Note: the PDK is modified. The flow below ran on IHP SG13G2 with a modified .lib file, in which the cells' delays, pin capacitances and power were randomly rescaled. The results are therefore not those of the original IHP SG13G2. The other PDK files (.lef, .gds, wire RC) are unchanged.

`src/rtl/puf_pkg.sv`:
```
// Shared definitions for the arbiter PUF block and its challenge/response harvester.
package puf_pkg;

    localparam int         C_LENGTH  = 8;
    // Feedback taps c[7], c[5], c[4], c[3] of the 8-bit Fibonacci LFSR.
    localparam logic [7:0] LFSR_TAPS = 8'b1011_1000;

    typedef enum logic [2:0] {
        ST_IDLE   = 3'd0,
        ST_APPLY  = 3'd1,
        ST_FIRE   = 3'd2,
        ST_SETTLE = 3'd3,
        ST_SAMPLE = 3'd4,
        ST_VOTE   = 3'd5,
        ST_OUT    = 3'd6
    } state_t;

    function automatic logic [7:0] lfsr_next(input logic [7:0] c);
        return {c[6:0], ^(c & LFSR_TAPS)};
    endfunction

endpackage

```
`src/rtl/puf_lfsr.sv`:
```
// 8-bit Fibonacci LFSR challenge generator with load, zero-seed substitution and step enable.
module puf_lfsr #(
    parameter logic [7:0] SEED = 8'hA5
) (
    input  logic       i_clk,
    input  logic       i_rst,
    input  logic       i_load,
    input  logic [7:0] i_seed,
    input  logic       i_step,
    output logic [7:0] o_value
);
    import puf_pkg::*;

    logic [7:0] r_value;

    // An all-zero state would lock the LFSR, so a zero load falls back to SEED.
    always_ff @(posedge i_clk or posedge i_rst) begin
        if (i_rst) begin
            r_value <= SEED;
        end else if (i_load) begin
            r_value <= (i_seed == 8'd0) ? SEED : i_seed;
        end else if (i_step) begin
            r_value <= lfsr_next(r_value);
        end
    end

    assign o_value = r_value;

endmodule

```
`src/rtl/puf_response_collector.sv`:
```
// Drives challenges and excitation pulses into the arbiter PUF, majority-votes the
// synchronised response per challenge and packs eight voted bits into a byte.
// Output handshake: resp_byte transfers on a cycle where resp_valid & resp_ready;
// resp_valid stays high and resp_byte stays unchanged until that cycle.
module puf_response_collector #(
    parameter int         C_LENGTH = puf_pkg::C_LENGTH,
    parameter int         VOTES    = 5,
    parameter int         SETTLE   = 4,
    parameter logic [7:0] SEED     = 8'hA5
) (
    input  logic                clk,
    input  logic                rst,
    input  logic                start,
    input  logic                seed_load,
    input  logic [7:0]          seed,
    output logic [C_LENGTH-1:0] challenge,
    output logic                excite,
    input  logic                response,
    output logic [7:0]          resp_byte,
    output logic                resp_valid,
    input  logic                resp_ready,
    output logic                busy,
    output logic [2:0]          dbg_state
);
    import puf_pkg::*;

    localparam int              SW          = (SETTLE > 1) ? $clog2(SETTLE) : 1;
    localparam logic [SW-1:0]   SETTLE_LAST = SW'(SETTLE - 1);
    localparam logic [3:0]      VOTE_LAST   = 4'(VOTES - 1);
    localparam logic [3:0]      MAJORITY    = 4'(VOTES / 2);

    state_t        r_state;
    logic          r_resp_meta;
    logic          r_resp_s;
    logic [SW-1:0] r_settle_cnt;
    logic [3:0]    r_vote_cnt;
    logic [3:0]    r_ones_cnt;
    logic [2:0]    r_bit_cnt;
    logic          r_excite;
    logic          r_resp_valid;
    logic          r_busy;
    logic [7:0]    r_resp_byte;

    logic [7:0]    w_lfsr;
    logic          w_load;
    logic          w_step;

    // Seed loads land in the same edge as start, so the first challenge is the loaded seed.
    assign w_load = (r_state == ST_IDLE) && seed_load;
    assign w_step = (r_state == ST_VOTE);

    puf_lfsr #(.SEED(SEED)) u_lfsr (
        .i_clk   (clk),
        .i_rst   (rst),
        .i_load  (w_load),
        .i_seed  (seed),
        .i_step  (w_step),
        .o_value (w_lfsr)
    );

    always_ff @(posedge clk or posedge rst) begin
        if (rst) begin
            r_state      <= ST_IDLE;
            r_resp_meta  <= 1'b0;
            r_resp_s     <= 1'b0;
            r_settle_cnt <= '0;
            r_vote_cnt   <= '0;
            r_ones_cnt   <= '0;
            r_bit_cnt    <= '0;
            r_excite     <= 1'b0;
            r_resp_valid <= 1'b0;
            r_busy       <= 1'b0;
            r_resp_byte  <= '0;
        end else begin
            r_resp_meta <= response;
            r_resp_s    <= r_resp_meta;
            case (r_state)
                ST_IDLE: begin
                    r_bit_cnt  <= '0;
                    r_vote_cnt <= '0;
                    r_ones_cnt <= '0;
                    if (start) begin
                        r_state <= ST_APPLY;
                        r_busy  <= 1'b1;
                    end
                end
                ST_APPLY: begin
                    r_state  <= ST_FIRE;
                    r_excite <= 1'b1;
                end
                ST_FIRE: begin
                    r_state  <= ST_SETTLE;
                    r_excite <= 1'b0;
                end
                ST_SETTLE: begin
                    if (r_settle_cnt == SETTLE_LAST) begin
                        r_settle_cnt <= '0;
                        r_state      <= ST_SAMPLE;
                    end else begin
                        r_settle_cnt <= r_settle_cnt + 1'b1;
                    end
                end
                ST_SAMPLE: begin
                    r_ones_cnt <= r_ones_cnt + {3'b000, r_resp_s};
                    r_vote_cnt <= r_vote_cnt + 4'd1;
                    r_state    <= (r_vote_cnt < VOTE_LAST) ? ST_APPLY : ST_VOTE;
                end
                ST_VOTE: begin
                    r_resp_byte[r_bit_cnt] <= (r_ones_cnt > MAJORITY);
                    r_vote_cnt <= '0;
                    r_ones_cnt <= '0;
                    if (r_bit_cnt == 3'd7) begin
                        r_state      <= ST_OUT;
                        r_resp_valid <= 1'b1;
                    end else begin
                        r_bit_cnt <= r_bit_cnt + 3'd1;
                        r_state   <= ST_APPLY;
                    end
                end
                ST_OUT: begin
                    if (resp_ready) begin
                        r_resp_valid <= 1'b0;
                        r_busy       <= 1'b0;
                        r_state      <= ST_IDLE;
                    end
                end
                default: r_state <= ST_IDLE;
            endcase
        end
    end

    assign challenge  = w_lfsr;
    assign excite     = r_excite;
    assign resp_byte  = r_resp_byte;
    assign resp_valid = r_resp_valid;
    assign busy       = r_busy;
    assign dbg_state  = r_state;

endmodule

```
`config.mk`:
```
export PLATFORM = ihp-sg13g2
export DESIGN_NAME = puf_response_collector
export DESIGN_NICKNAME = d
export VERILOG_FILES = /design/src/rtl/puf_pkg.sv /design/src/rtl/puf_lfsr.sv /design/src/rtl/puf_response_collector.sv
export SDC_FILE = /design/constraint.sdc
export NUM_CORES = 1
export LEC_CHECK = 0
export BUFFER_PORTS_ARGS = -buffer_cell sg13g2_buf_2
export CAP_MARGIN = 20
export CORE_ASPECT_RATIO = 1.2
export CORE_MARGIN = 24
export CORE_UTILIZATION = 50
export DETAILED_ROUTE_END_ITERATION = 7
export LIB_FILES = /design/modified/sg13g2_stdcell_typ_1p20V_25C.lib
export PLACE_DENSITY_LB_ADDON = 0.08
export SETUP_SLACK_MARGIN = 0.1
export SYNTH_ARGS = -nofsm -noshare
export SYNTH_HDL_FRONTEND = slang
export SYNTH_SLANG_ARGS = --single-unit
export TNS_END_PERCENT = 20
```
`constraint.sdc`:
```
create_clock -name clk -period 2.35 [get_ports clk]
set_clock_uncertainty 0.1 [all_clocks]
set_input_delay 0.3525 -clock clk [delete_from_list [all_inputs] [get_ports clk]]
set_output_delay 0.3525 -clock clk [all_outputs]
set_load 0.1 [all_outputs]
```
`ihp-sg13g2_excerpts/config.mk`:
```
# Some lines of ihp-sg13g2/config.mk
# A value set with ?= is a default, which the design's own settings replace.
export DONT_USE_CELLS += \
sg13g2_lgcp_1 \
sg13g2_sighold \
sg13g2_slgcp_1 \
sg13g2_dfrbp_2
export IO_PLACER_V ?= Metal2
export IO_PLACER_H ?= Metal3
export CORE_MARGIN ?= 17.5
export PLACE_DENSITY ?= 0.65
export MIN_ROUTING_LAYER    ?= Metal2
export MAX_ROUTING_LAYER    ?= Metal5
```
`ihp-sg13g2_excerpts/tech.lef`:
```
# Some lines of ihp-sg13g2/lef/sg13g2_tech.lef
LAYER Metal1
  TYPE ROUTING ;
  DIRECTION HORIZONTAL ;
  PITCH 0.42 ;
  WIDTH 0.16 ;
END Metal1
LAYER Metal2
  TYPE ROUTING ;
  DIRECTION VERTICAL ;
  PITCH 0.48 ;
  WIDTH 0.20 ;
END Metal2
LAYER Metal3
  TYPE ROUTING ;
  DIRECTION HORIZONTAL ;
  PITCH 0.42 ;
  WIDTH 0.20 ;
END Metal3
LAYER Metal4
  TYPE ROUTING ;
  DIRECTION VERTICAL ;
  PITCH 0.48 ;
  WIDTH 0.20 ;
END Metal4
LAYER Metal5
  TYPE ROUTING ;
  DIRECTION HORIZONTAL ;
  PITCH 0.42 ;
  WIDTH 0.20 ;
END Metal5
# Some lines of ihp-sg13g2/lef/sg13g2_stdcell.lef
SITE CoreSite
  CLASS CORE ;
  SIZE 0.48 BY 3.78 ;
END CoreSite
```
`ihp-sg13g2_excerpts/setRC.tcl`:
```
# Some lines of ihp-sg13g2/setRC.tcl
# kohm/um and pF/um, for estimates until the routed wires are extracted.
set_layer_rc -layer Metal2 -resistance 2.53519E-03 -capacitance 1.69121E-04
set_layer_rc -layer Metal3 -resistance 1.54329E-03 -capacitance 1.82832E-04
set_layer_rc -layer Metal4 -resistance 6.31424E-04 -capacitance 1.66454E-04
set_layer_rc -layer Metal5 -resistance 6.84051E-04 -capacitance 8.57431E-05
set_wire_rc -signal -resistance 2.07259E-03 -capacitance 1.73072E-04
set_wire_rc -clock -resistance 2.48603E-03 -capacitance 1.44812E-04
```
`ihp-sg13g2_excerpts/modified/cells.lib`:
```
/* modified .lib: these are not the original PDK's values */
/* An excerpt, not the whole library; the values are the modified ones that the flow read. It holds,
   for a selection of cell families, the type with the most instances after synthesis (run 1). Some
   cells of the worst setup path after synthesis (run 1) are included. Some of that path's arcs have
   their delay table, with only the index points near the path's slews and loads. Of an arc's
   conditions, only those that set its delay on the path are kept. The other tables are samples, cut
   to their first index points. Other cells, attributes and tables are omitted. */
/* /design/modified/sg13g2_stdcell_typ_1p20V_25C.lib (modified) */
library (sg13g2_stdcell_typ_1p20V_25C) {
  delay_model : table_lookup;
  capacitive_load_unit (1,pf);
  leakage_power_unit : "1pW";
  time_unit : "1ns";
  voltage_unit : "1V";
  input_threshold_pct_fall : 50;
  input_threshold_pct_rise : 50;
  nom_voltage : 1.2;
  output_threshold_pct_fall : 50;
  output_threshold_pct_rise : 50;
  slew_lower_threshold_pct_fall : 20;
  slew_lower_threshold_pct_rise : 20;
  slew_upper_threshold_pct_fall : 80;
  slew_upper_threshold_pct_rise : 80;
  power_lut_template (POWER_7x7ds1) {
    variable_1 : input_transition_time;
    variable_2 : total_output_net_capacitance;
  }
  lu_table_template (TIMING_DELAY_7x7ds1) {
    variable_1 : input_net_transition;
    variable_2 : total_output_net_capacitance;
  }
  power_lut_template (passive_POWER_7x1ds1) {
    variable_1 : input_transition_time;
  }
  cell (sg13g2_a21oi_1) {
    area : 9.072;
    cell_leakage_power : 73.2653;
    pin (Y) {
      direction : "output";
      function : "!((A1*A2)+B1)";
      timing () {
        related_pin : "A1";
        timing_sense : negative_unate;
        timing_type : combinational;
        cell_rise (TIMING_DELAY_7x7ds1) {
          index_1 ("0.0186, 0.0966, 0.174");
          index_2 ("0.001, 0.0234");
          values ( \
            "0.0548849, 0.209083", \
            "0.0849979, 0.24706", \
            "0.101482, 0.278989" \
          );
        }
      }
    }
    pin (A1) {
      direction : "input";
      capacitance : 0.0037674;
      rise_capacitance : 0.0037324;
      fall_capacitance : 0.0038024;
    }
    pin (A2) {
      direction : "input";
      capacitance : 0.00381186;
      rise_capacitance : 0.00386977;
      fall_capacitance : 0.00375395;
    }
    pin (B1) {
      direction : "input";
      capacitance : 0.00359786;
      rise_capacitance : 0.003686;
      fall_capacitance : 0.00350974;
    }
  }
  cell (sg13g2_and4_1) {
    area : 14.5152;
    cell_leakage_power : 98.7408;
    pin (X) {
      direction : "output";
      function : "(A*B*C*D)";
      timing () {
        related_pin : "A";
        timing_sense : positive_unate;
        timing_type : combinational;
        cell_rise (TIMING_DELAY_7x7ds1) {
          index_1 ("0.0186, 0.0966");
          index_2 ("0.001, 0.0234, 0.039");
          values ( \
            "0.105818, 0.182885, 0.225263", \
            "0.13379, 0.211494, 0.253797" \
          );
        }
      }
    }
    pin (A) {
      direction : "input";
      capacitance : 0.00253565;
      rise_capacitance : 0.00252135;
      fall_capacitance : 0.00254996;
    }
    pin (B) {
      direction : "input";
      capacitance : 0.0026705;
      rise_capacitance : 0.00270738;
      fall_capacitance : 0.0026336;
    }
    pin (C) {
      direction : "input";
      capacitance : 0.00266557;
      rise_capacitance : 0.00271242;
      fall_capacitance : 0.00261873;
    }
    pin (D) {
      direction : "input";
      capacitance : 0.00267409;
      rise_capacitance : 0.00273104;
      fall_capacitance : 0.00261713;
    }
  }
  cell (sg13g2_buf_8) {
    area : 23.5872;
    cell_leakage_power : 533.371;
    pin (X) {
      direction : "output";
      function : "A";
      timing () {
        related_pin : "A";
        timing_sense : positive_unate;
        timing_type : combinational;
        cell_rise (TIMING_DELAY_7x7ds1) {
          index_1 ("0.6408, 1.263");
          index_2 ("0.001, 0.1872");
          values ( \
            "0.350989, 0.506688", \
            "0.466251, 0.652447" \
          );
        }
      }
    }
    pin (A) {
      direction : "input";
      capacitance : 0.00805183;
      rise_capacitance : 0.00818632;
      fall_capacitance : 0.00791736;
    }
  }
  cell (sg13g2_dfrbpq_1) {
    area : 48.9888;
    cell_leakage_power : 326.73;
    pin (Q) {
      direction : "output";
      function : "IQ";
      timing () {
        related_pin : "CLK";
        timing_sense : non_unate;
        timing_type : rising_edge;
        cell_rise (TIMING_DELAY_7x7ds1) {
          index_1 ("0.0186, 0.0966");
          index_2 ("0.108, 0.18");
          values ( \
            "0.611421, 0.878318", \
            "0.662318, 0.929385" \
          );
        }
      }
    }
    pin (CLK) {
      direction : "input";
      capacitance : 0.00285277;
      rise_capacitance : 0.00305843;
      fall_capacitance : 0.00261283;
      internal_power () {
        rise_power (passive_POWER_7x1ds1) {
          index_1 ("0.0186, 0.0966");
          values ( \
            "0.0082851, 0.00799537" \
          );
        }
      }
    }
    pin (D) {
      direction : "input";
      capacitance : 0.00146221;
      rise_capacitance : 0.00145182;
      fall_capacitance : 0.00147261;
    }
    pin (RESET_B) {
      direction : "input";
      capacitance : 0.00523926;
      rise_capacitance : 0.00524949;
      fall_capacitance : 0.00523073;
    }
    ff (IQ,IQN) {
      clear : "RESET_B'";
      clocked_on : "CLK";
      next_state : "D";
    }
  }
  cell (sg13g2_inv_1) {
    area : 5.4432;
    cell_leakage_power : 51.6626;
    pin (Y) {
      direction : "output";
      function : "!(A)";
      timing () {
        related_pin : "A";
        timing_sense : negative_unate;
        timing_type : combinational;
        cell_rise (TIMING_DELAY_7x7ds1) {
          index_1 ("0.0186, 0.0966, 0.174");
          index_2 ("0.001, 0.0234");
          values ( \
            "0.0294075, 0.121403", \
            "0.0569618, 0.182152", \
            "0.0707268, 0.230273" \
          );
        }
      }
    }
    pin (A) {
      direction : "input";
      capacitance : 0.00260938;
      rise_capacitance : 0.00265647;
      fall_capacitance : 0.0025623;
    }
  }
  cell (sg13g2_mux2_1) {
    area : 18.144;
    cell_leakage_power : 224.168;
    pin (X) {
      direction : "output";
      function : "(!S*A0)+(S*A1)";
      timing () {
        related_pin : "S";
        timing_sense : negative_unate;
        timing_type : combinational;
        when : "(A0 * !A1)";
        cell_fall (TIMING_DELAY_7x7ds1) {
          index_1 ("0.0966, 0.174");
          index_2 ("0.001, 0.0234");
          values ( \
            "0.283787, 0.392695", \
            "0.318889, 0.427602" \
          );
        }
      }
      internal_power () {
        related_pin : "S";
        rise_power (POWER_7x7ds1) {
          index_1 ("0.0186, 0.0966, 0.174");
          index_2 ("0.001, 0.0234, 0.039");
          values ( \
            "0.00717065, 0.00747132, 0.00749305", \
            "0.00709849, 0.00738392, 0.00743005", \
            "0.00707384, 0.00730334, 0.007352" \
          );
        }
      }
    }
    pin (A0) {
      direction : "input";
      capacitance : 0.00289177;
      rise_capacitance : 0.00293593;
      fall_capacitance : 0.0028476;
    }
    pin (A1) {
      direction : "input";
      capacitance : 0.00299999;
      rise_capacitance : 0.00304398;
      fall_capacitance : 0.00295601;
    }
    pin (S) {
      direction : "input";
      capacitance : 0.00525232;
      rise_capacitance : 0.00530045;
      fall_capacitance : 0.00520419;
    }
  }
  cell (sg13g2_nand2_1) {
    area : 7.2576;
    cell_leakage_power : 44.6851;
    pin (Y) {
      direction : "output";
      function : "!(A*B)";
    }
    pin (A) {
      direction : "input";
      capacitance : 0.00256848;
      rise_capacitance : 0.0026056;
      fall_capacitance : 0.00253136;
    }
    pin (B) {
      direction : "input";
      capacitance : 0.00265053;
      rise_capacitance : 0.00275547;
      fall_capacitance : 0.00254558;
    }
  }
  cell (sg13g2_nand4_1) {
    area : 10.8864;
    pin (Y) {
      direction : "output";
      function : "!(A*B*C*D)";
      timing () {
        related_pin : "A";
        timing_sense : negative_unate;
        timing_type : combinational;
        cell_fall (TIMING_DELAY_7x7ds1) {
          index_1 ("0.0186, 0.0966, 0.174");
          index_2 ("0.001, 0.0234");
          values ( \
            "0.0617136, 0.255107", \
            "0.0899465, 0.291061", \
            "0.109839, 0.326965" \
          );
        }
      }
    }
    pin (A) {
      direction : "input";
      capacitance : 0.00255522;
      rise_capacitance : 0.0025832;
      fall_capacitance : 0.00252723;
    }
    pin (B) {
      direction : "input";
      capacitance : 0.0026792;
      rise_capacitance : 0.00276521;
      fall_capacitance : 0.00259318;
    }
    pin (C) {
      direction : "input";
      capacitance : 0.00269587;
      rise_capacitance : 0.00279319;
      fall_capacitance : 0.00259855;
    }
    pin (D) {
      direction : "input";
      capacitance : 0.00266941;
      rise_capacitance : 0.00277793;
      fall_capacitance : 0.0025609;
    }
  }
  cell (sg13g2_nor2_1) {
    area : 7.2576;
    cell_leakage_power : 41.4618;
    pin (Y) {
      direction : "output";
      function : "!(A+B)";
      timing () {
        related_pin : "A";
        timing_sense : negative_unate;
        timing_type : combinational;
        cell_rise (TIMING_DELAY_7x7ds1) {
          index_1 ("0.0966, 0.174");
          index_2 ("0.001, 0.0234");
          values ( \
            "0.080701, 0.250969", \
            "0.0965156, 0.284371" \
          );
        }
      }
    }
    pin (A) {
      direction : "input";
      capacitance : 0.00288865;
      rise_capacitance : 0.00286157;
      fall_capacitance : 0.00291572;
    }
    pin (B) {
      direction : "input";
      capacitance : 0.00277311;
      rise_capacitance : 0.00284313;
      fall_capacitance : 0.00270307;
    }
  }
  cell (sg13g2_o21ai_1) {
    area : 9.072;
    cell_leakage_power : 113.976;
    pin (Y) {
      direction : "output";
      function : "!((A1+A2)*B1)";
      timing () {
        related_pin : "A1";
        timing_sense : negative_unate;
        timing_type : combinational;
        cell_rise (TIMING_DELAY_7x7ds1) {
          index_1 ("0.0186, 0.0966, 0.174");
          index_2 ("0.001, 0.0234");
          values ( \
            "0.0995938, 0.333204", \
            "0.142069, 0.381488", \
            "0.169687, 0.42281" \
          );
        }
      }
      internal_power () {
        related_pin : "B1";
        rise_power (POWER_7x7ds1) {
          index_1 ("0.0186, 0.0966");
          index_2 ("0.001, 0.0234, 0.039");
          values ( \
            "0.0014327, 0.00186716, 0.00186071", \
            "0.00130295, 0.00166749, 0.00170045" \
          );
        }
      }
    }
    pin (A1) {
      direction : "input";
      capacitance : 0.00323669;
      rise_capacitance : 0.00332561;
      fall_capacitance : 0.00314776;
    }
    pin (A2) {
      direction : "input";
      capacitance : 0.00320698;
      rise_capacitance : 0.00338644;
      fall_capacitance : 0.00302751;
    }
    pin (B1) {
      direction : "input";
      capacitance : 0.00308124;
      rise_capacitance : 0.00316764;
      fall_capacitance : 0.00299485;
    }
  }
  cell (sg13g2_or2_1) {
    area : 9.072;
    cell_leakage_power : 70.0859;
    pin (X) {
      direction : "output";
      function : "(A+B)";
      timing () {
        related_pin : "A";
        timing_sense : positive_unate;
        timing_type : combinational;
        cell_rise (TIMING_DELAY_7x7ds1) {
          index_1 ("0.0186, 0.0966");
          index_2 ("0.001, 0.0234, 0.039");
          values ( \
            "0.0704584, 0.152926, 0.207217", \
            "0.116913, 0.200035, 0.254393" \
          );
        }
      }
    }
    pin (A) {
      direction : "input";
      capacitance : 0.00241938;
      rise_capacitance : 0.00241011;
      fall_capacitance : 0.00242863;
    }
    pin (B) {
      direction : "input";
      capacitance : 0.00225118;
      rise_capacitance : 0.00230198;
      fall_capacitance : 0.00220036;
    }
  }
  cell (sg13g2_xor2_1) {
    area : 14.5152;
    cell_leakage_power : 147.854;
    pin (X) {
      direction : "output";
      function : "(A^B)";
      timing () {
        related_pin : "A";
        timing_sense : non_unate;
        timing_type : combinational;
        cell_rise (TIMING_DELAY_7x7ds1) {
          index_1 ("0.0186, 0.0966, 0.174");
          index_2 ("0.001, 0.0234, 0.039");
          values ( \
            "0.0634243, 0.20592, 0.303516", \
            "0.0943268, 0.241668, 0.339581", \
            "0.113238, 0.27176, 0.370493" \
          );
        }
      }
    }
    pin (A) {
      direction : "input";
      capacitance : 0.00540055;
      rise_capacitance : 0.00546483;
      fall_capacitance : 0.00533627;
    }
    pin (B) {
      direction : "input";
      capacitance : 0.00482747;
      rise_capacitance : 0.00490376;
      fall_capacitance : 0.00475118;
    }
  }
}
```
Results with the modified .lib:
The excerpt's cells in the synthesized netlist (run 1)
- instances and area (cell ; number ; area of all instances (um^2)):
    dfrbpq_1 ; 37 ; 1812.6
    o21ai_1 ; 22 ; 199.6
    inv_1 ; 19 ; 103.4
    nand2_1 ; 15 ; 108.9
    mux2_1 ; 13 ; 235.9
    nor2_1 ; 11 ; 79.8
    a21oi_1 ; 10 ; 90.7
    nand4_1 ; 5 ; 54.4
    or2_1 ; 4 ; 36.3
    buf_8 ; 3 ; 70.8
    xor2_1 ; 3 ; 43.5
    and4_1 ; 1 ; 14.5
    types not in the excerpt (21) ; 58 ; 674.6
    total ; 201 ; 3525.0

Cell delays on the worst setup path before layout (run 1)
No wires, ideal clock.
- kind: register to register
- launch clock arrival: 0.0000 ns
- arc by arc (cell ; timing arc ; transitions ; input slew (ns) ; fanout ; load (pF) ; arc delay (ns) ; arrival at the output (ns)):
    dfrbpq_1 ; CLK -> Q ; rise -> rise ; 0.0000 ; 7 ; 0.1230 ; 0.6548 ; 0.6548
    buf_8 ; A -> X ; rise -> rise ; 0.6734 ; 10 ; 0.0285 ; 0.3803 ; 1.0351
    nand4_1 ; A -> Y ; rise -> fall ; 0.0938 ; 2 ; 0.0055 ; 0.1293 ; 1.1644
    nor2_1 ; A -> Y ; fall -> rise ; 0.1174 ; 3 ; 0.0102 ; 0.1564 ; 1.3208
    mux2_1 ; S -> X ; rise -> fall ; 0.1468 ; 1 ; 0.0015 ; 0.3089 ; 1.6296
- arrival: 1.6296 ns
- data required time: 2.0640 ns
- slack: 0.4344 ns

Results with the modified .lib:
==> results of run 1 <==
==> synth_stat cells <==
cell      count
inv_2         2
or2_1         4
a21o_1        4
nand2b_2      1
buf_2         2
xor2_1        3
buf_4         2
nor4_2        4
nand2b_1      5
a221oi_1      3
nor2b_1       2
inv_1        19
and2_1        1
nor2b_2       1
a21oi_1      10
or4_1         1
dfrbpq_1     37
or3_1         1
nand4_1       5
buf_8         3
a22oi_1       9
nor2_1       11
mux2_1       13
xnor2_1       2
and4_1        1
nand3b_1      1
nand2_1      15
o21ai_1      22
nor3_2        1
nand3_1       6
nor2_2        1
nor3_1        8
nor4_1        1
==> tightest hold or removal path: cells and delay by family <==
kind / cells / cell delay [ns]
AO/OA/AOI/OAI: 1 / 0.12
buffers and inverters: 2 / 0.15
==> worst max-delay path by stage <==
stage                                         from                   endpoint  slack, ns  depth (start not counted)
after floorplan           dbg_state[0]$_DFFE_PP0P_   resp_byte[7]$_DFFE_PP0P_       0.43                          4
after global placement    dbg_state[0]$_DFFE_PP0P_  r_vote_cnt[0]$_DFFE_PP0P_       0.56                          5
after detailed placement  dbg_state[1]$_DFFE_PP0P_               dbg_state[1]       0.48                          3
after CTS                 dbg_state[0]$_DFFE_PP0P_               dbg_state[0]       0.08                          3
after global routing      dbg_state[0]$_DFFE_PP0P_               dbg_state[0]       0.05                          3
final                     dbg_state[0]$_DFFE_PP0P_               dbg_state[0]       0.16                          3
==> cell usage in the layout, fill, tap and decap left out, drive strengths merged, types with 2 or more instances in the layout <==
cell type	netlist	layout
a21o	4	4
a21oi	10	10
a221oi	3	3
a22oi	9	9
buf	7	59
dfrbpq	37	37
inv	21	24
mux2	13	13
nand2	15	15
nand2b	6	6
nand3	6	6
nand4	5	5
nor2	12	12
nor2b	3	3
nor3	9	9
nor4	5	5
o21ai	22	22
or2	4	4
xnor2	2	2
xor2	3	3
==> cells by family after synthesis <==
| family | share of synthesized area, % |
|---|---|
| compound gates | 13.7 |
| flops | 51.4 |
| mux | 6.69 |
| buf+inv | 6.69 |
| simple gates | 19.5 |
| xor+xnor | 2.06 |
==> per-stage QoR <==
| stage | setup slack [ns] | hold WS (ns) |
|---|---|---|
| after detailed placement | 0.482 | 0.155 |
| after global routing | 0.0492 | 0.0936 |
| after global placement | 0.558 | 0.152 |
| final | 0.155 | 0.133 |
| after CTS | 0.0827 | 0.113 |
| after floorplan | 0.434 | 0.148 |
==> registers in the layout, summed over array words and instances, names as in the netlist <==
register,cells
resp_byte,8
u_lfsr.o_value,8
r_ones_cnt,4
r_vote_cnt,4
dbg_state,3
r_bit_cnt,3
r_settle_cnt,2
busy,1
excite,1
r_resp_meta,1
r_resp_s,1
resp_valid,1
==> area by class of cell <==
type	instances	area, um^2	area share [%]
flip-flops and latches	37	1810	45.1
inverters	21	118	2.93
repair buffers	51	466	11.6
clock inverters	3	16.3	0.406
multi-input cells	136	1480	36.7
clock buffers	9	131	3.25
==> layer usage <==
metal	share of wire, %	track usage, %	up-vias	routed length (um)
Metal1	-	-	845	-
Metal2	57	16.0	769	3970
Metal3	40	8.06	36	2780
Metal4	2.3	0	0	161
Metal5	0	0	-	0
==> report_power, final <==
group          total, uW  switching (uW)  internal, uW
clock                258             143           115
combinational        873             668           204
sequential           911             113           798
==> repair_timing <==
action,in CTS,in global routing
endpoints found under the setup margin,2,2
hold buffers,1,0
gates resized for setup,2,2
endpoints found under the hold margin,1,0
cloned,0,0
==> out/results.tsv, run 1 <==
stage	metric	value	unit
cts	cts_root_buf	buf_4	
worst_setup_path	required	1.90	ns
grt	grt_first_pass_wirelength	11100	um
placement	place_inst	244	
timing	slew_viol_final	0	
worst_setup_path	slowest_stage	buf_4	
job	maxCapViolations	0	
synth	syn-cell-area	0.00353	mm^2
floorplanning	ios	36	
cts	post-cts-setup-buffers	0	
timing	fin_tns_setup	0	ns
cts	cts_tree	built	
worst_setup_path	worstPathCellList	buf_1, buf_1, buf_4	
placement	gp_congestion	0.532	
worst_hold_path	holdPathStages	3	
timing	fin_crit_sh	93.4	%
synth	syn_avg_cell_area	17.5	um^2
cells_and_area	fin_cells	257	
detailed_routing	post_drt_wl_per_cell	26.9	um
floorplanning	core_area	0.00664	mm^2
grt	grt_max_degree	9	
synth	yosys_register_bits	37	
run_status	status	completed	
cts	ctsLongestPathBuffers	2	
detailed_routing	via_count	1650	
floorplanning	fp-row-count	23	
cells_and_area	num_antenna_cells	0	
floorplanning	start_util	53.1	%
power_and_ir_drop	irDropWorstVdd	0.00525	V
detailed_routing	ant_nets	0	
worst_setup_path	ff2ff_setup_slack	0.42	ns
worst_setup_path	critical_path.max_stage_delay	0.37	ns
worst_hold_path	whs_endpoint	u_lfsr.o_value[2]$_DFFE_PP1P_	
detailed_routing	first_iter_violations	157	
timing	drv_fanout	0	
worst_setup_path	crit_family	buffers and inverters	
power_and_ir_drop	power.density	508	mW/mm^2
cts	htreeDepth	3	
worst_setup_path	endpoint_kind	output pin	
cells_and_area	layout-drive-gt1-share	21.8	%
timing	rsz0062_at_grt	true	
synth	postSynthCellCount	201	
placement	portBuffers	35	
grt	track_usage	5.78	%
timing	period_needed	2.19	ns
worst_setup_path	critPathBufInv	3	
worst_setup_path	crit_top_cell	buf_1	
grt	grt_pass1_vias	1692	
timing	worstMarginPinSlew	0.428	ns
cts	clk_latency	0.42	ns
cts	cts-buffers-inserted	9	
power_and_ir_drop	p_leak	0.165	uW
cells_and_area	nFillCells	349	
floorplanning	die-area	0.0174	mm^2
placement	place_area	0.00384	mm^2
worst_hold_path	holdCritStartpoint	seed[2]	
worst_setup_path	r2r_cells	5	
synth	synth_top_area_share	51.4	%
cells_and_area	nets	270	
worst_setup_path	crit_type	flop to output pin	
cells_and_area	design_area	0.00402	mm^2
synth	yosys-top-cells-area	dfrbpq_1, mux2_1, o21ai_1	
grt	antenna_found_initial	0	
detailed_routing	dr.pass1.iters	4	
worst_setup_path	worstPathArrival	1.74	ns
synth	ys_warn_count	1	
cts	path_clk_slew	0.08	ns
synth	syn_nets	215	
timing	slew_headroom	82.9	%
worst_setup_path	critPathLaunchType	flop	
detailed_routing	route.detailed.drc	0	
worst_setup_path	cp_max_fo	7	
placement	dpl.hpwl	5340	um
cells_and_area	area_delta_synth_final	14.1	%
detailed_routing	drt_wl_total	6910	um
detailed_routing	vias_per_cell	6.42	
timing	hold_violations	0	
power_and_ir_drop	total_power	2040	uW
synth	seq_area_frac_synth	51.4	%
cts	cts.sinks	37	
timing	finalSetupViolations	0	
cells_and_area	fin_util	60.6	%
floorplanning	die_width	125	um
floorplanning	taps	0	
synth	synth_area_leader_cell	dfrbpq_1	
worst_setup_path	reg2reg_to	r_vote_cnt[0]$_DFFE_PP0P_	
synth	synth_cell_type_count	33	
worst_setup_path	r2r-start	dbg_state[0]$_DFFE_PP0P_	
grt	grt_overflow	0	
worst_hold_path	worst_hold_path_type	input port to flop	
timing	clock.fmax	456	MHz
floorplanning	chipHeight	140	um
Power figures use the tool's default switching activity.
==> run 2: changes to the inputs <==
- ABC_AREA: unset -> 1
Results with the modified .lib:
==> out/results.tsv, run 2 <==
stage	metric	value	unit	change
detailed_routing	vias_per_cell	5.56		-13%
timing	hold_violations	0		unchanged
synth	postSynthCellCount	235		+17%
worst_setup_path	worstPathArrival	1.33	ns	-0.41 ns
timing	rsz0062_at_grt	false		
cts	cts.sinks	37		unchanged
floorplanning	taps	0		unchanged
synth	synthMuxAreaShare	0	%	-6.7 points
run_status	status	completed		
cts	cts_resized	0		-2
cts	hold_buffers	1		unchanged
floorplanning	chipHeight	139	um	-0.49%
grt	track_usage	4.97	%	-0.80 points
worst_hold_path	holdPathStages	3		unchanged
worst_setup_path	crit_family	buffers and inverters		
detailed_routing	drt_wl_total	6000	um	-13%
synth	yosys-top-cells-area	dfrbpq_1, nand2_1, nand3_1		
timing	drv_fanout	0		unchanged
placement	place_inst	275		+13%
cts	cts_tree	built		
worst_setup_path	critical_path.max_stage_delay	0.50	ns	+0.13 ns
placement	dpl.hpwl	4840	um	-9.3%
detailed_routing	post_drt_wl_per_cell	20.8	um	-22%
worst_setup_path	cp_max_fo	7		unchanged
cells_and_area	layout_commonest_cell	nand2_1		
detailed_routing	metal3_length	2610	um	-6.2%
synth	synth_top_area_share	52.2	%	+0.77 points
timing	period_needed	1.78	ns	-0.416 ns
detailed_routing	via_count	1601		-3.0%
synth	syn_avg_cell_area	14.8	um^2	-16%
worst_setup_path	worst-path-stages	1		-2
worst_setup_path	critPathLaunchType	flop		
grt	grtUsagemetal3	7.69	%	-0.38 points
cells_and_area	layout-drive-gt1-share	18.1	%	-3.7 points
synth	ys_warn_count	1		unchanged
power_and_ir_drop	total_power	1950	uW	-4.7%
detailed_routing	first_iter_violations	116		-26%
synth	synth_xor_area_share	3.34	%	+1.3 points
floorplanning	core_area	0.00659	mm^2	-0.63%
placement	portBuffers	35		unchanged
synth	synth_cell_type_count	23		-30%
cells_and_area	area_delta_synth_final	14.2	%	
worst_setup_path	critPathBufInv	1		-2
timing	fin_tns_setup	0	ns	unchanged
worst_setup_path	endpoint_kind	output pin		
worst_setup_path	worstPathCellList	buf_2		
timing	worstMarginPinSlew	0.395	ns	-0.0336 ns
floorplanning	fp-row-count	23		unchanged
cts	cts_root_buf	buf_4		
grt	grt_pass1_vias	1604		-5.2%
placement	pre_cts_slack	0.667	ns	+0.184 ns
power_and_ir_drop	power.density	491	mW/mm^2	-3.4%
synth	synth_commonest_cells	nand2_1, dfrbpq_1, inv_1, nand3_1, nor2_1		
cts	path_clk_slew	0.07	ns	about the same
cells_and_area	nFillCells	383		+9.7%
floorplanning	die-area	0.0173	mm^2	-0.94%
timing	fin_ws	0.572	ns	+0.416 ns
cts	cts-buffers-inserted	9		unchanged
grt	grt_use_metal2	12.8	%	-3.2 points
cells_and_area	num_antenna_cells	0		unchanged
floorplanning	start_util	52.7	%	-0.46 points
power_and_ir_drop	irDropWorstVdd	0.00329	V	-37%
synth	synth_comb_area_leader	simple AND/OR/NAND/NOR gates		
synth	synth_ff_type	dfrbpq_1		
grt	grt_max_degree	9		unchanged
worst_hold_path	worst_hold_path_type	input port to flop		
cts	htreeDepth	3		unchanged
cells_and_area	fin_cells	288		+12%
floorplanning	die_width	124	um	-0.46%
synth	seq_area_frac_synth	52.2	%	+0.77 points
cts	clk_latency	0.42	ns	about the same
grt	antenna_found_initial	0		unchanged
synth	yosys_register_bits	37		unchanged
detailed_routing	route.detailed.drc	0		unchanged
power_and_ir_drop	p_leak	0.158	uW	-4.1%
timing	slew_headroom	84.3	%	+1.3 points
detailed_routing	ant_nets	0		unchanged
worst_setup_path	slowest_stage	buf_2		
synth	synth_compound_area_share	5.59	%	-8.1 points
timing	finalSetupViolations	0		unchanged
grt	busiest_layer	Metal2		
timing	slew_viol_final	0		unchanged
worst_setup_path	required	1.90	ns	about the same
grt	metal4_usage	0	%	unchanged
detailed_routing	drt-metal2-wl	3310	um	-17%
worst_setup_path	crit_type	flop to output pin		
detailed_routing	wl_metal4	79	um	-51%
cts	post-cts-setup-buffers	0		unchanged
grt	grt_overflow	0		unchanged
synth	synth_area_leader_cell	dfrbpq_1		
placement	gp_congestion	0.521		-2.1%
detailed_routing	dr.pass1.iters	4		unchanged
job	maxCapViolations	0		unchanged
synth	syn-cell-area	0.00347	mm^2	-1.5%
synth	syn_nets	249		+16%
synth	yosysMostFrequentCell	nand2_1		
cells_and_area	final_cell_mix	nand2_1, dfrbpq_1, buf_2		
timing	fin_crit_sh	75.7	%	-18 points
grt	grt_first_pass_wirelength	9530	um	-14%
cells_and_area	nets	301		+11%
timing	clock.fmax	562	MHz	+23%
floorplanning	ios	36		unchanged
synth	synthSimpleGateAreaFrac	31.7	%	+12 points
worst_setup_path	r2r_cells	7		+2
cts	ctsLongestPathBuffers	2		unchanged
-- run 2: metal layers --
layer | up-vias | part of all wire, %
Metal1 | 876 | -
Metal2 | 705 | 55
Metal3 | 18 | 43
Metal4 | 2 | 1.3
Metal5 | - | 0.050
-- run 2: final cells by class --
class	count	area (um^2)	area share [%]
flip-flops and latches	37	1810	45.7
repair buffers	45	417	10.5
clock inverters	3	16.3	0.412
clock buffers	9	131	3.29
multi-input cells	164	1410	35.5
inverters	30	180	4.53
-- run 2: where the power goes --
group	switching [uW]	total [uW]	internal [uW]
logic	638	803	165
registers	92.6	892	800
clock network	135	250	115
total	865	1950	1080
-- run 2: per-stage QoR --
stage          area (um^2)  hold slack (ns)  utilization (%)
2_1_floorplan         3470            0.148                -
3_3_place_gp          3800            0.151             57.7
3_5_place_dp          3800            0.153             57.7
5_1_grt               3970           0.0553             60.2
4_1_cts               3970           0.0759             60.2
6_report              3970           0.0944             60.2
-- run 2: worst paths after layout --
path	start	to	slack [ns]
worst max-delay path	dbg_state[1]$_DFFE_PP0P_	dbg_state[1]	0.57
worst min-delay path	seed[2]	u_lfsr.o_value[2]$_DFFE_PP1P_	0.09
worst max register to register	dbg_state[1]$_DFFE_PP0P_	r_bit_cnt[1]$_DFFE_PP0P_	0.61
worst min register to register	r_resp_meta$_DFF_PP0_	r_resp_s$_DFF_PP0_	0.18
max in group asynchronous	rst	resp_byte[5]$_DFFE_PP0P_	1.23
min in group asynchronous	rst	u_lfsr.o_value[0]$_DFFE_PP1P_	0.34
-- run 2: cells by family (layout without fill, tap and decap cells) --
group / count (synthesis) / count (layout)
simple gates: 135 / 135
flops: 37 / 37
buf+inv: 34 / 87
compound gates: 21 / 21
xor+xnor: 8 / 8
